==> src/rtl/bcd_number_validator.sv <==
// -----------------------------------------------------------------------------
// bcd_number_validator
//
// Collects a stream of radix-(MAX_DIGIT+1) digits, most significant first, and
// converts them to a binary value. A number ends on a digit flagged with
// in_last or when NUM_DIGITS digits have been taken. Every digit is range
// checked and the running value is checked for overflow of OUT_W bits. Any
// error is sticky for the rest of the number. The result is then held on a
// valid/ready output until the consumer takes it.
//
// Optional feature (compile-time macro BCD_VALIDATOR_XCHECK_EN):
//   When the macro is defined, an accepted in_digit or in_last holding X/Z
//   bits flags an error, and such a digit counts as 0 in the accumulator.
//   When it is undefined, only the range and overflow checks are built.
//
// Ports
//   clk          in   clock, rising edge
//   rst_n        in   asynchronous reset, active low
//   in_valid     in   in_digit / in_last are presented
//   in_digit     in   [3:0] digit, MSD first
//   in_last      in   current digit terminates the number
//   in_ready     out  block accepts a digit (registered)
//   out_valid    out  result presented (registered)
//   out_ready    in   downstream consumes the result
//   out_value    out  [OUT_W-1:0] binary value, 0 when out_err=1
//   out_err      out  number contained an error
//   out_ndigits  out  [$clog2(NUM_DIGITS+1)-1:0] digits accepted
// -----------------------------------------------------------------------------
module bcd_number_validator #(
    parameter int NUM_DIGITS = 4,
    parameter int MAX_DIGIT  = 9,
    parameter int OUT_W      = 14
) (
    input  logic                                  clk,
    input  logic                                  rst_n,
    input  logic                                  in_valid,
    input  logic [3:0]                            in_digit,
    input  logic                                  in_last,
    output logic                                  in_ready,
    output logic                                  out_valid,
    input  logic                                  out_ready,
    output logic [OUT_W-1:0]                      out_value,
    output logic                                  out_err,
    output logic [$clog2(NUM_DIGITS+1)-1:0]       out_ndigits
);

    localparam int CNT_W  = $clog2(NUM_DIGITS + 1);
    localparam int RADIX  = MAX_DIGIT + 1;
    // Radix is at most 16, so multiply-add needs 4 extra bits plus one carry.
    localparam int FULL_W = OUT_W + 5;

    typedef enum logic [1:0] {
        IDLE    = 2'd0,
        COLLECT = 2'd1,
        DONE    = 2'd2
    } state_t;

    state_t             state_q;
    logic [OUT_W-1:0]   acc_q;
    logic [CNT_W-1:0]   cnt_q;
    logic               err_q;
    logic               in_ready_q;
    logic               out_valid_q;
    logic [OUT_W-1:0]   out_value_q;
    logic               out_err_q;
    logic [CNT_W-1:0]   out_ndigits_q;

    logic [3:0]         digit_eff;
    logic               last_eff;
    logic               bad_x;
    logic [OUT_W-1:0]   acc_base;
    logic [CNT_W-1:0]   cnt_base;
    logic               err_base;
    logic [FULL_W-1:0]  full;
    logic               range_err;
    logic               ovf_err;
    logic [OUT_W-1:0]   acc_d;
    logic [CNT_W-1:0]   cnt_d;
    logic               err_d;
    logic               term;
    logic               accept;

    // Next-state datapath for an accepted digit. In IDLE the number restarts,
    // so the running acc/cnt/err are treated as zero: acc*R+d then reduces
    // to a plain load of the digit and the overflow check still applies.
    always_comb begin
        digit_eff = in_digit;
        last_eff  = in_last;
        bad_x     = 1'b0;
`ifdef BCD_VALIDATOR_XCHECK_EN
        if ((^in_digit) === 1'bx) begin
            digit_eff = 4'd0;
            bad_x     = 1'b1;
        end
        // An unknown in_last cannot be trusted to end the number; the digit
        // counter still terminates it at NUM_DIGITS.
        if ((in_last !== 1'b0) && (in_last !== 1'b1)) begin
            last_eff = 1'b0;
            bad_x    = 1'b1;
        end
`endif
        acc_base  = (state_q == COLLECT) ? acc_q : '0;
        cnt_base  = (state_q == COLLECT) ? cnt_q : '0;
        err_base  = (state_q == COLLECT) ? err_q : 1'b0;

        full      = FULL_W'(acc_base) * FULL_W'(RADIX) + FULL_W'(digit_eff);
        ovf_err   = |full[FULL_W-1:OUT_W];
        range_err = (int'(digit_eff) > MAX_DIGIT);

        acc_d     = full[OUT_W-1:0];
        cnt_d     = cnt_base + CNT_W'(1);
        err_d     = err_base | range_err | ovf_err | bad_x;
        term      = last_eff | (cnt_d == CNT_W'(NUM_DIGITS));
        accept    = in_valid & in_ready_q;
    end

    always_ff @(posedge clk or negedge rst_n) begin
        if (!rst_n) begin
            state_q       <= IDLE;
            acc_q         <= '0;
            cnt_q         <= '0;
            err_q         <= 1'b0;
            in_ready_q    <= 1'b0;
            out_valid_q   <= 1'b0;
            out_value_q   <= '0;
            out_err_q     <= 1'b0;
            out_ndigits_q <= '0;
        end else begin
            case (state_q)
                IDLE, COLLECT: begin
                    in_ready_q <= 1'b1;
                    if (accept) begin
                        acc_q <= acc_d;
                        cnt_q <= cnt_d;
                        err_q <= err_d;
                        if (term) begin
                            state_q       <= DONE;
                            in_ready_q    <= 1'b0;
                            out_valid_q   <= 1'b1;
                            out_value_q   <= err_d ? '0 : acc_d;
                            out_err_q     <= err_d;
                            out_ndigits_q <= cnt_d;
                        end else begin
                            state_q <= COLLECT;
                        end
                    end
                end
                DONE: begin
                    // Result registers are left untouched here, so they stay
                    // stable for as long as the consumer stalls.
                    if (out_ready) begin
                        state_q     <= IDLE;
                        out_valid_q <= 1'b0;
                        in_ready_q  <= 1'b1;
                    end
                end
                default: begin
                    state_q     <= IDLE;
                    in_ready_q  <= 1'b0;
                    out_valid_q <= 1'b0;
                end
            endcase
        end
    end

    assign in_ready    = in_ready_q;
    assign out_valid   = out_valid_q;
    assign out_value   = out_value_q;
    assign out_err     = out_err_q;
    assign out_ndigits = out_ndigits_q;

endmodule
==> config.mk <==
export PLATFORM = asap7
export DESIGN_NAME = bcd_number_validator
export DESIGN_NICKNAME = d
export VERILOG_FILES = /design/src/rtl/bcd_number_validator.sv
export SDC_FILE = /design/constraint.sdc
export NUM_CORES = 1
export LEC_CHECK = 0
export BUFFER_PORTS_ARGS = -buffer_cell BUFx3_ASAP7_75t_R
export CAP_MARGIN = 0
export CORE_UTILIZATION = 60
export CORNER = WC
export CTS_BUF_LIST = BUFx8_ASAP7_75t_R
export CTS_CLUSTER_SIZE = 20
export DETAILED_ROUTE_END_ITERATION = 10
export HOLD_SLACK_MARGIN = 3.0
export PLACE_DENSITY = 0.91
export SLEW_MARGIN = 10
export SYNTH_ARGS = -nofsm -noshare
export SYNTH_HDL_FRONTEND = slang
export SYNTH_SLANG_ARGS = --single-unit
==> constraint.sdc <==
# times in ps, capacitances in fF
create_clock -name clk -period 2110 [get_ports clk]
set_clock_uncertainty 15 [all_clocks]
set_input_delay 211 -clock clk [delete_from_list [all_inputs] [get_ports clk]]
set_output_delay 211 -clock clk [all_outputs]
set_load 2 [all_outputs]
# ---- Word level (Yosys, flattened, before mapping)
# Index checks and enable logic that the tools add are counted.
dict set report totals {
  reg_bits 40
  out_inout_bits 20
  elab_cells 46
}
dict set report classes {
  addsub 2
  n_mul 1
  magnitude_cmp 1
  n_eq_ne 6
  mux 16
  bitwise_logic 4
  reduce_logical 7
}
# op count
set op_table {}
lappend op_table {{14-bit two-way mux} 2}
lappend op_table {{18-bit by 4-bit adder with 19-bit output} 1}
lappend op_table {{14-bit by 3-bit multiplier with 17-bit output, second input constant} 1}
lappend op_table {{1-bit two-way mux} 7}
lappend op_table {{2-bit two-way mux} 3}
lappend op_table {{2-bit != test, second input constant} 3}
lappend op_table {{3-bit AND reduction} 2}
lappend op_table {{5-bit OR reduction} 1}
lappend op_table {{4-bit greater-than comparator, second input constant} 1}
lappend op_table {{1-bit case mux with 2 select lines} 2}
lappend op_table {{2-bit case mux with 2 select lines} 1}
lappend op_table {{2-bit AND reduction} 2}
lappend op_table {{3-bit by 1-bit adder with 3-bit output, second input constant} 1}
lappend op_table {{3-bit == test, second input constant} 1}
lappend op_table {{3-bit two-way mux} 1}
lappend op_table {{1-bit OR} 3}
lappend op_table {{2-bit by 1-bit == test with 1-bit output, second input constant} 1}
lappend op_table {{2-bit == test, second input constant} 1}
lappend op_table {{2-bit zero test} 1}
lappend op_table {{2-bit OR reduction} 1}
lappend op_table {{1-bit bitwise AND} 1}

# ---- Longest topological paths before layout
# Gate-level depths: netlist of the first run.
dict set report logic_depth {
  word_depth 8
  depth_mapped 12
  depth_no_buf 11
}

# ---- Least setup slack after synthesis of the first run
# No wires, ideal clock.
dict set report synth_path {
  kind {register to register}
  start {register state_q[1]}
  end {register out_value_q[0] (netlist: out_value[0])}
  setup_ps 12.0
  t_arrival_ps 691.1
  t_required_ps 2083.0
  path_slack_ps 1391.9
  stages_incl_launch_ff 13
  path_cell_list {DFFASRHQNx1 > INVx1 > OR3x1 > OR2x2 > FAx1 > MAJx2 > AND3x1 > AND4x1 > NAND3x1 > OR5x1 > AND4x2 > BUFx6f > AO22x2}
}
dict set report synth_via {
  elab_chain_cells 7
  word_cells_on_any_way 16
}
# item line
set synth_rtl {}
lappend synth_rtl {{start: declaration} 58} ;# state_t state_q;
lappend synth_rtl {{start signal: assignment} 119} ;# state_q <= IDLE;
lappend synth_rtl {{start signal: assignment} 137} ;# state_q <= DONE;
lappend synth_rtl {{start signal: assignment} 144} ;# state_q <= COLLECT;
lappend synth_rtl {{2-bit by 1-bit == test with 1-bit output} n/a}
lappend synth_rtl {{14-bit two-way mux} 102} ;# acc_base = (state_q == COLLECT) ? acc_q : '0;
lappend synth_rtl {{14-bit by 3-bit multiplier with 17-bit output} 106} ;# full = FULL_W'(acc_base) * FULL_W'(RADIX) + FULL_W'(digit_eff);
lappend synth_rtl {{18-bit by 4-bit adder with 19-bit output} 106}
lappend synth_rtl {{5-bit OR reduction} 107} ;# ovf_err = |full[FULL_W-1:OUT_W];
lappend synth_rtl {{1-bit OR} 112} ;# err_d = err_base | range_err | ovf_err | bad_x;
lappend synth_rtl {{14-bit two-way mux} 140} ;# out_value_q <= err_d ? '0 : acc_d;
lappend synth_rtl {{end signal: assignment} 140}
lappend synth_rtl {{end: declaration} 64} ;# logic [OUT_W-1:0] out_value_q;
# Parallel ways exist; a longest one is shown, timed or not.
# A chain may end at the register's enable or synchronous reset.

# ---- Worst setup path after layout of the first run
dict set report layout_path {
  start {register state_q[1]}
  end {register out_value_q[8] (netlist: out_value[8])}
}
# Same word-level chain as after synthesis.

==> results of run 1 <==
cell usage in the layout (no fill, tap or decap), types with 19 or more instances in the layout:
master       netlist  routed
TIEHIx1            1      40
BUFx3              3      28
AND3x1            19      19
DFFASRHQNx1       40      40
INVx1             42      42
AND2x2            27      27
NAND2x1           23      23
OR3x1             23      23
AO21x1            23      23
OA21x2            23      23
XNOR2x2           27      27
cell usage after synthesis:
| cell | count | area share (%) |
|---|---|---|
| OAI21x1 | 7 | 1.6 |
| AO221x1 | 2 | 0.57 |
| NOR3x1 | 2 | 0.62 |
| TIEHIx1 | 1 | 0.085 |
| AO32x1 | 2 | 0.45 |
| OR4x1 | 10 | 2.0 |
| OA211x2 | 5 | 1.1 |
| INVx2 | 1 | 0.11 |
| BUFx2 | 19 | 2.7 |
| AND3x1 | 19 | 3.2 |
| NOR2x1 | 15 | 2.5 |
| AOI21x1 | 9 | 2.0 |
| OA22x2 | 2 | 0.57 |
| AO31x2 | 3 | 1.4 |
| NAND2x1 | 23 | 3.9 |
| AOI22x1 | 1 | 0.28 |
| AND4x1 | 4 | 0.79 |
| XOR2x2 | 14 | 4.4 |
| OR5x1 | 3 | 0.68 |
| FAx1 | 2 | 0.79 |
| OAI22x1 | 1 | 0.28 |
| XNOR2x1 | 6 | 2.0 |
| MAJx2 | 7 | 1.8 |
| AND4x2 | 1 | 0.23 |
| BUFx4f | 1 | 0.23 |
| NAND3x1 | 2 | 0.62 |
| AO22x2 | 8 | 2.3 |
| BUFx3 | 3 | 0.51 |
| DFFASRHQNx1 | 40 | 29 |
| OA21x2 | 23 | 4.6 |
| AND2x2 | 27 | 4.6 |
| AO22x1 | 8 | 2.0 |
| OR2x2 | 5 | 0.85 |
| AO21x1 | 23 | 3.9 |
| BUFx6f | 4 | 1.1 |
| OR3x1 | 23 | 3.9 |
| XNOR2x2 | 27 | 8.4 |
| INVx1 | 42 | 3.6 |
cell type report:
cell class	count	area share (%)
clock inverter	3	0.3859
inverter	43	3.344
tie	40	3.087
tap	68	3.499
multi-input combinational	284	56.68
timing repair buffer	31	4.708
clock buffer	5	1.544
sequential	40	26.76
layer usage:
layer,part of all wire (%),up-vias
M2,33,2044
M7,0,-
M3,54,261
M1,-,1379
M6,0,0
M4,10,34
M5,2.6,0
per-stage QoR:
stage	hold slack (ps)	total power, mW	util (%)	area [sq um]	setup slack [ps]
2_1_floorplan	65.54	0.1314	-	53.28	1392
3_5_place_dp	74.50	0.1419	65.57	55.58	1348
3_3_place_gp	73.96	0.1397	65.57	55.58	1359
6_report	73.83	0.1556	66.86	56.67	1342
4_1_cts	74.58	0.1550	66.86	56.67	1349
5_1_grt	76.51	0.1607	66.86	56.67	1319
registers in the layout (all words and copies together), names as in the netlist:
| name | flops |
|---|---|
| out_valid | 1 |
| out_err | 1 |
| state_q | 2 |
| in_ready | 1 |
| acc_q | 14 |
| out_ndigits | 3 |
| err_q | 1 |
| out_value | 14 |
| cnt_q | 3 |
power by group:
group | total, mW | internal [mW] | switching (mW)
sequential | 0.0429 | 0.0275 | 0.0153
clock | 0.0131 | 0.00675 | 0.00633
combinational | 0.0996 | 0.0535 | 0.0456
total | 0.156 | 0.0878 | 0.0672
final timing paths:
path                                        startpoint                          to  slack (ps)  depth (start not counted)
worst max-delay path            state_q[1]$_DFFE_PN0P_    out_value[8]$_DFFE_PN0P_        1342                         11
worst min-delay path             out_valid$_DFFE_PN0P_       out_valid$_DFFE_PN0P_          74                          1
worst max register to register  state_q[1]$_DFFE_PN0P_    out_value[8]$_DFFE_PN0P_        1342                         11
worst min register to register   out_valid$_DFFE_PN0P_       out_valid$_DFFE_PN0P_          74                          1
max in group asynchronous                        rst_n        acc_q[6]$_DFFE_PN0P_        1881                          1
min in group asynchronous                        rst_n  out_ndigits[1]$_DFFE_PN0P_         154                          1
kinds of logic (layout without fill, tap and decap cells):
group	count (synthesis)	count (layout)
and+or+nand+nor	134	134
AOI/OAI and AO/OA	94	94
buffers and inverters	70	82
xor gates and xnor gates	47	47
DFF	40	40
adders and majority gates	9	9
other	1	40
==> flow_metrics.env, run 1 <==
export IMPL_fin_cells=514
export IMPL_multiInputGateArea_sq_um=32.12
export IMPL_hpwl_um=719.3
export IMPL_postSynthCellCount=395
export IMPL_dieHeight_um=11.27
export IMPL_wl_m3_um=517
export IMPL_htreeDepth=2
export IMPL_grtUsageTotal_pct=9.579
export IMPL_grt_busiest_layer="M3"
export IMPL_grt_max_degree=41
export IMPL_maxCapViolCount=0
export IMPL_synth_seq_area_share_pct=29.40
export IMPL_routedWlPerCell_um=1.868
export IMPL_finalHoldViolCount=0
export IMPL_crit_buf_inv=1
export IMPL_worstMarginPinSlew_ps=244.9
export IMPL_synth_comb_area_leader="simple AND/OR/NAND/NOR gates"
export IMPL_peakVddDrop_mv=0.7436
export IMPL_m2_length_um=320
export IMPL_critPathMaxFanout=14
export IMPL_critical_path_top_delay_family="simple AND/OR/NAND/NOR gates"
export IMPL_crit_chain="INVx1, OR3x1, OR2x2, FAx1, MAJx2, AND3x1, AND4x1, NAND3x1, OR5x1, AND4x2, AO22x2"
export IMPL_synth_distinct_cells=38
export IMPL_num_rows=34
export IMPL_vias=3718
export IMPL_ys_ff_latch=40
export IMPL_cts_setup_buffers=0
export IMPL_cts_made_buffers=5
export IMPL_regArea_sq_um=15.16
export IMPL_gr_total_overflow=0
export IMPL_cts_root_buffer="BUFx8"
export IMPL_cp_arrival_ps=814
export IMPL_route_detailed_drc=0
export IMPL_rsz0062_at_grt="false"
export IMPL_setup_viol=0
export IMPL_worst_setup_path_start_kind="register"
export IMPL_synth_xor_area_share_pct=14.79
export IMPL_cts_buffer_depth=2
export IMPL_critPathCaptureType="register"
export IMPL_gr_usage_m2_pct=20.72
export IMPL_max_slew_margin_pct=23.46
export IMPL_clk_latency_ps=69
export IMPL_portBuffers=28
export IMPL_initial_utilization_pct=60.84
export IMPL_synthSimpleGateAreaFrac_pct=23.92
export IMPL_cts_tree="built"
export IMPL_dpl_cell_count=506
export IMPL_dr_pass1_iters=2
export IMPL_crit_slowest_cell="DFFASRHQNx1"
export IMPL_synthAdderAreaFrac_pct=2.573
export IMPL_ys_warn_count=1
export IMPL_slowest_delay_ps=121
export IMPL_die_w_um=11.27
export IMPL_grt_pass1_vias=3458
export IMPL_avgSynthCellArea_sq_um=0.1306
export IMPL_coreArea_sq_um=84.77
export IMPL_syn_to_final_growth_pct=9.896
export IMPL_globalplace_congestion=0.5520
export IMPL_power_leakage_nw=608.4
export IMPL_clkTransAtPathRegs_ps=25
export IMPL_routed_wl_m4_um=96
export IMPL_synth_compound_area_share_pct=21.01
export IMPL_setup_tns_ps=0
export IMPL_fmax_mhz=1302
export IMPL_routed_wl_um=960
export IMPL_vias_per_cell=7.233
export IMPL_crit_type="register to register"
export IMPL_io_pin_count=29
export IMPL_fin_crit_ps=767.8
export IMPL_outcome="finished, final reports clean"
export IMPL_ant_nets=0
export IMPL_drv_slew=0
export IMPL_m4_usage_pct=2.067
export IMPL_n_antenna_cell=0
export IMPL_clock_sinks=40
export IMPL_netlist_area_sq_um=51.57
export IMPL_final_nets=456
export IMPL_timing_final_crit_share_pct=36.39
export IMPL_drive_gt1_share_pct=36.32
export IMPL_cp_required_ps=2156
export IMPL_fillers=409
export IMPL_grt_pass1_wl_um=1568
export IMPL_hp_class="register to register"
export IMPL_die_area_sq_um=127.0
export IMPL_cts_hold_fix_buffers=0
export IMPL_p_per_area_nw_per_um2=2745
export IMPL_post_cts_resized=0
export IMPL_use_m3_pct=21.26
export IMPL_drt_iter0_drc=72
Power figures use the tool's default switching activity.
==> run 2: changes to the inputs <==
Settings changed: CORE_UTILIZATION 60 to 56, PLACE_DENSITY 0.91 to 0.9.
Clock period 2110 ps to 630 ps, I/O delays scaled along.
==> flow_metrics.env, run 2 (same netlist as run 1, synthesis figures left out) <==
export IMPL_outcome="complete, but fails checks"
export IMPL_violations="negative setup slack"
export IMPL_final_cell_mix="60 x BUFx2, 44 x BUFx3, 40 x INVx1, 40 x DFFASRHQNx1, 40 x TIEHIx1"
export IMPL_power_leakage_nw=748.5
export IMPL_crit_chain="BUFx6f, XOR2x2, XNOR2x2, OR4x1, OR3x1, AND3x2, XOR2x2, OR5x1, AND4x2, AO22x1"
export IMPL_grt_max_degree=41
export IMPL_die_w_um=11.60
export IMPL_dr_pass1_iters=4
export IMPL_n_antenna_cell=0
export IMPL_timing_final_crit_share_pct=101.1
export IMPL_rsz0062_at_grt="true"
export IMPL_finalHoldViolCount=0
export IMPL_drv_slew=0
export IMPL_io_pin_count=29
export IMPL_setup_viol=16
export IMPL_drt_iter0_drc=83
export IMPL_cts_root_buffer="BUFx8"
export IMPL_slowest_delay_ps=95
export IMPL_worst_setup_path_start_kind="register"
export IMPL_cts_made_buffers=5
export IMPL_final_nets=539
export IMPL_fmax_mhz=1570
export IMPL_clk_latency_ps=70
export IMPL_routedWlPerCell_um=1.858
export IMPL_cp_required_ps=659
export IMPL_htreeDepth=2
export IMPL_route_detailed_drc=0
export IMPL_critPathMaxFanout=7
export IMPL_crit_type="register to register"
export IMPL_drive_gt1_share_pct=47.83
export IMPL_die_area_sq_um=134.5
export IMPL_portBuffers=28
export IMPL_max_slew_margin_pct=41.37
export IMPL_grt_pass1_wl_um=1772
export IMPL_initial_utilization_pct=57.09
export IMPL_critPathCaptureType="register"
export IMPL_p_per_area_nw_per_um2=9279
export IMPL_crit_slowest_cell="DFFASRHQNx1"
export IMPL_syn_to_final_growth_pct=24.17
export IMPL_num_rows=35
export IMPL_maxCapViolCount=0
export IMPL_globalplace_congestion=0.5603
export IMPL_critical_path_top_delay_family="simple AND/OR/NAND/NOR gates"
export IMPL_cts_hold_fix_buffers=0
export IMPL_grt_pass1_vias=3775
export IMPL_hpwl_um=858
export IMPL_setup_tns_ps=-76.19
export IMPL_place_ws_ps=-28.84
export IMPL_clock_sinks=40
export IMPL_layout_commonest_cell="BUFx2"
export IMPL_hp_class="primary input to async pin"
export IMPL_cts_buffer_depth=2
export IMPL_grtUsageTotal_pct=9.981
export IMPL_gr_total_overflow=0
export IMPL_fin_crit_ps=637.1
export IMPL_fillers=368
export IMPL_regToRegSetupSlack_ps=-7
export IMPL_ant_nets=0
export IMPL_critical_path_most_common_cell="XOR2x2"
export IMPL_routed_wl_um=1113
export IMPL_worstMarginPinSlew_ps=187.6
export IMPL_cts_tree="built"
export IMPL_clkTransAtPathRegs_ps=26
export IMPL_layout_setup_ws_ps=-7.066
export IMPL_vias=4166
export IMPL_coreArea_sq_um=90.32
export IMPL_cp_arrival_ps=666
export IMPL_vias_per_cell=6.955
export IMPL_dieHeight_um=11.60
export IMPL_crit_buf_inv=1
export IMPL_peakVddDrop_mv=3.331
run 2: through the flow:
step | utilization, % | cells | hold WS [ps] | area [sq um] | total power, mW
after CTS | 70.40 | 594 | 9.347 | 63.58 | 0.5869
after global routing | 70.90 | 599 | 10.72 | 64.04 | 0.6134
after global placement | 68.10 | 577 | 68.93 | 61.51 | 0.5213
final | 70.90 | 599 | 5.416 | 64.04 | 0.5942
after detailed placement | 68.10 | 577 | 68.57 | 61.51 | 0.5301
after floorplan | - | 434 | 19.75 | 53.45 | 0.4400
run 2: area by class of cell:
cell class	count	area (sq um)	share of cell area [%]
clock inverter	3	0.2770	0.4326
inverter	43	1.925	3.005
timing repair buffer	113	9.535	14.89
multi-input combinational	285	32.47	50.71
sequential	40	15.16	23.68
clock buffer	5	0.8748	1.366
tie	40	1.750	2.732
tap	70	2.041	3.188
run 2: metal layers:
metal | part of all wire, % | wire, um | GRT usage, %
M7 | 0 | 0 | 0
M6 | 0 | 0 | 0
M5 | 1.3 | 15 | 1.255
M4 | 9.5 | 106 | 1.862
M3 | 56 | 625 | 23.52
M2 | 33 | 366 | 21.27
run 2: path summary, 6_finish.rpt:
kind | to | cells past startpoint | from
min reg2reg | out_valid$_DFFE_PN0P_ | 1 | out_valid$_DFFE_PN0P_
min in group clk | acc_q[0]$_DFFE_PN0P_ | 2 | in_digit[0]
min | cnt_q[1]$_DFFE_PN0P_ | 1 | rst_n
max | out_value[2]$_DFFE_PN0P_ | 10 | acc_q[4]$_DFFE_PN0P_
max reg2reg | out_value[2]$_DFFE_PN0P_ | 10 | acc_q[4]$_DFFE_PN0P_
max in group asynchronous | err_q$_DFFE_PN0P_ | 1 | rst_n
run 2: where the power goes:
part	internal [mW]	switching (mW)	leakage, nW
combinational	0.230	0.206	639
clock	0.0233	0.0233	21.1
sequential	0.0918	0.0195	88.8
run 2: repair_timing:
action	CTS	global route
setup endpoints to repair	17	18
pin swaps	23	15
hold endpoints to repair	0	0
resized for setup	6	4
cloned	1	0
setup buffers	8	5
==> run 3: changes to the inputs <==
Settings changed: ABC_AREA from default to 1, CORE_UTILIZATION 56 to 60, CTS_BUF_LIST BUFx8_ASAP7_75t_R to default, PLACE_DENSITY 0.9 to 0.91.
Clock period 630 ps to 725 ps, I/O delays scaled along.
==> flow_metrics.env, run 3 <==
export IMPL_outcome="finished, final reports clean"
export IMPL_ys_warn_count=1
export IMPL_cp_required_ps=764
export IMPL_route_detailed_drc=0
export IMPL_wl_m3_um=641
export IMPL_worst_setup_path_start_kind="register"
export IMPL_crit_chain="BUFx3, INVx5, NOR2x2, BUFx6f, NAND3x2, INVx2, OAI21x1, NAND2x2, NAND2x1, NOR2x1, NAND2x1, NAND2x1, AOI21x1, XOR2x2, NAND3x2, NAND3x2, BUFx6f, OAI21x1"
export IMPL_netlist_area_sq_um=56.48
export IMPL_clkTransAtPathRegs_ps=56
export IMPL_routed_wl_um=1115
export IMPL_globalplace_congestion=0.5710
export IMPL_gr_total_overflow=0
export IMPL_layout_commonest_cell="INVx1"
export IMPL_grtUsageTotal_pct=9.808
export IMPL_coreArea_sq_um=91.34
export IMPL_fin_crit_ps=723.9
export IMPL_r2r_cells=18
export IMPL_critPathMaxFanout=7
export IMPL_ant_nets=0
export IMPL_yosysMostFrequentCell="INVx1"
export IMPL_netlist_top_cells_count="80 x INVx1, 46 x NOR2x1, 44 x NAND2x1"
export IMPL_power_leakage_nw=720.3
export IMPL_peakVddDrop_mv=2.192
export IMPL_hpwl_um=869.4
export IMPL_clk_latency_ps=83
export IMPL_die_w_um=11.70
export IMPL_netlist_top_cell_by_area="DFFASRHQNx1"
export IMPL_timing_final_crit_share_pct=99.85
export IMPL_portBuffers=28
export IMPL_drt_iter0_drc=84
export IMPL_clock_sinks=40
export IMPL_final_nets=577
export IMPL_fin_hold_ws_ps=10.61
export IMPL_syn_to_final_growth_pct=18.40
export IMPL_postSynthCellCount=454
export IMPL_synth_seq_area_share_pct=26.85
export IMPL_rsz0062_at_grt="true"
export IMPL_vias=4188
export IMPL_fmax_mhz=1381
export IMPL_slowest_delay_ps=110
export IMPL_finalHoldViolCount=0
export IMPL_htreeDepth=2
export IMPL_initial_utilization_pct=61.84
export IMPL_synth_distinct_cells=34
export IMPL_hp_class="primary input to register"
export IMPL_critPathCaptureType="register"
export IMPL_cts_tree="built"
export IMPL_async_flop_share_pct=100.0
export IMPL_die_area_sq_um=136.9
export IMPL_grt_max_degree=41
export IMPL_cts_root_buffer="BUFx2"
export IMPL_p_per_area_nw_per_um2=6625
export IMPL_whs_path_depth=3
export IMPL_routed_wl_m4_um=95
export IMPL_grt_pass1_wl_um=1763
export IMPL_final_cell_mix="77 x INVx1, 48 x BUFx2, 44 x NOR2x1"
export IMPL_dr_pass1_iters=4
export IMPL_n_antenna_cell=0
export IMPL_num_rows=35
export IMPL_grt_pass1_vias=3948
export IMPL_m2_length_um=352
export IMPL_yosys_most_used_dff="DFFASRHQNx1"
export IMPL_drv_slew=0
export IMPL_maxCapViolCount=0
export IMPL_dieHeight_um=11.70
export IMPL_avgSynthCellArea_sq_um=0.1244
export IMPL_crit_type="register to register"
export IMPL_crit_slowest_cell="DFFASRHQNx1"
export IMPL_fin_area_sq_um=66.88
export IMPL_vias_per_cell=6.585
export IMPL_io_pin_count=29
export IMPL_max_slew_margin_pct=36.28
export IMPL_cts_made_buffers=5
export IMPL_setup_viol=0
export IMPL_post_dp_cell_area_sq_um=63.50
export IMPL_cts_buffer_depth=2
export IMPL_drive_gt1_share_pct=28.27
export IMPL_routedWlPerCell_um=1.753
export IMPL_cp_arrival_ps=763
export IMPL_synthTopCellsByArea="DFFASRHQNx1 27%, NAND3x1 9.9%, OAI21x1 8.5%"
export IMPL_ys_ff_latch=40
export IMPL_worstMarginPinSlew_ps=203.9
export IMPL_synth_top_area_share_pct=26.85
==> run 3: cell types whose count changed after synthesis, moves of 11 or more <==
cell,change
AND2x2,-17
AND3x1,-11
AO21x1,+19
AOI21x1,+13
INVx1,+38
NAND2x1,+21
NAND3x1,+33
NOR2x1,+31
OA21x2,-18
OAI21x1,+34
OR3x1,-22
XNOR2x2,-23
==> run 3: metrics by stage <==
stage,power [mW],setup slack (ps),setup TNS (ps),instances,util (%)
after floorplan,0.3418,0.1330,0,493,-
after global placement,0.3834,-10.08,-94.17,605,69.51
after detailed placement,0.3889,-28.10,-324.5,605,69.51
after CTS,0.4285,0.04408,0,625,71.73
after global routing,0.4583,-23.72,-322.6,636,73.22
final,0.4431,1.099,0,636,73.22
==> run 3: kinds of logic after synthesis <==
kind of cell / Yosys count / share of synthesized area (%)
AO/OA/AOI/OAI: 113 / 21.19
XOR/XNOR: 21 / 5.963
adder cells (fa/ha/maj): 2 / 0.7228
buffers and inverters: 104 / 10.51
flip-flops: 40 / 26.85
other: 1 / 0.07744
AND/OR/NAND/NOR: 173 / 34.69
==> run 3: path summary, 6_finish.rpt <==
check,start,end,slack [ps]
max in group asynchronous,rst_n,out_value[6]$_DFFE_PN0P_,624
max reg2reg,state_q[1]$_DFFE_PN0P_,out_value[2]$_DFFE_PN0P_,1
min reg2reg,in_ready$_DFFE_PN0P_,in_ready$_DFFE_PN0P_,68
max,state_q[1]$_DFFE_PN0P_,out_value[2]$_DFFE_PN0P_,1
min in group asynchronous,rst_n,acc_q[9]$_DFFE_PN0P_,14
min,out_ready,in_ready$_DFFE_PN0P_,11
==> run 3: area by class of cell <==
type / instances / area [sq um]
multi-input combinational: 309 / 36.01
tie: 40 / 1.750
sequential: 40 / 15.16
clock buffer: 6 / 0.5686
tap: 70 / 2.041
timing repair buffer: 84 / 7.305
fill: 393 / 24.47
clock inverter: 1 / 0.08748
inverter: 86 / 3.951
==> run 3: repair_timing <==
item | CTS | global route
endpoints found under the hold margin | 42 | 0
pin swaps | 6 | 18
hold buffers | 2 | 0
resized for setup | 3 | 7
setup buffers | 11 | 11
setup endpoints to repair | 17 | 15
==> run 3: power breakdown <==
| group | switching (mW) | internal [mW] | leakage, nW |
|---|---|---|---|
| combinational | 0.185 | 0.136 | 624 |
| clock | 0.0174 | 0.0107 | 10.4 |
| sequential | 0.0177 | 0.0760 | 85.6 |
==> run 3: worst max-delay path: cells and delay by family (launching register included) <==
family,cells,cell delay [ps]
and+or+nand+nor,9,281
buffers and inverters,5,163
DFF,1,110
AOI/OAI and AO/OA,3,69
xor gates and xnor gates,1,51
==> run 3: routing by layer <==
| metal | vias to the layer above | global-route usage [%] | part of all wire, % |
|---|---|---|---|
| M1 | 1611 | - | - |
| M2 | 2314 | 20.03 | 32 |
| M3 | 232 | 22.95 | 57 |
| M4 | 31 | 1.969 | 8.5 |
| M5 | 0 | 2.161 | 2.2 |
| M6 | 0 | 0 | 0 |
| M7 | - | 0 | 0 |
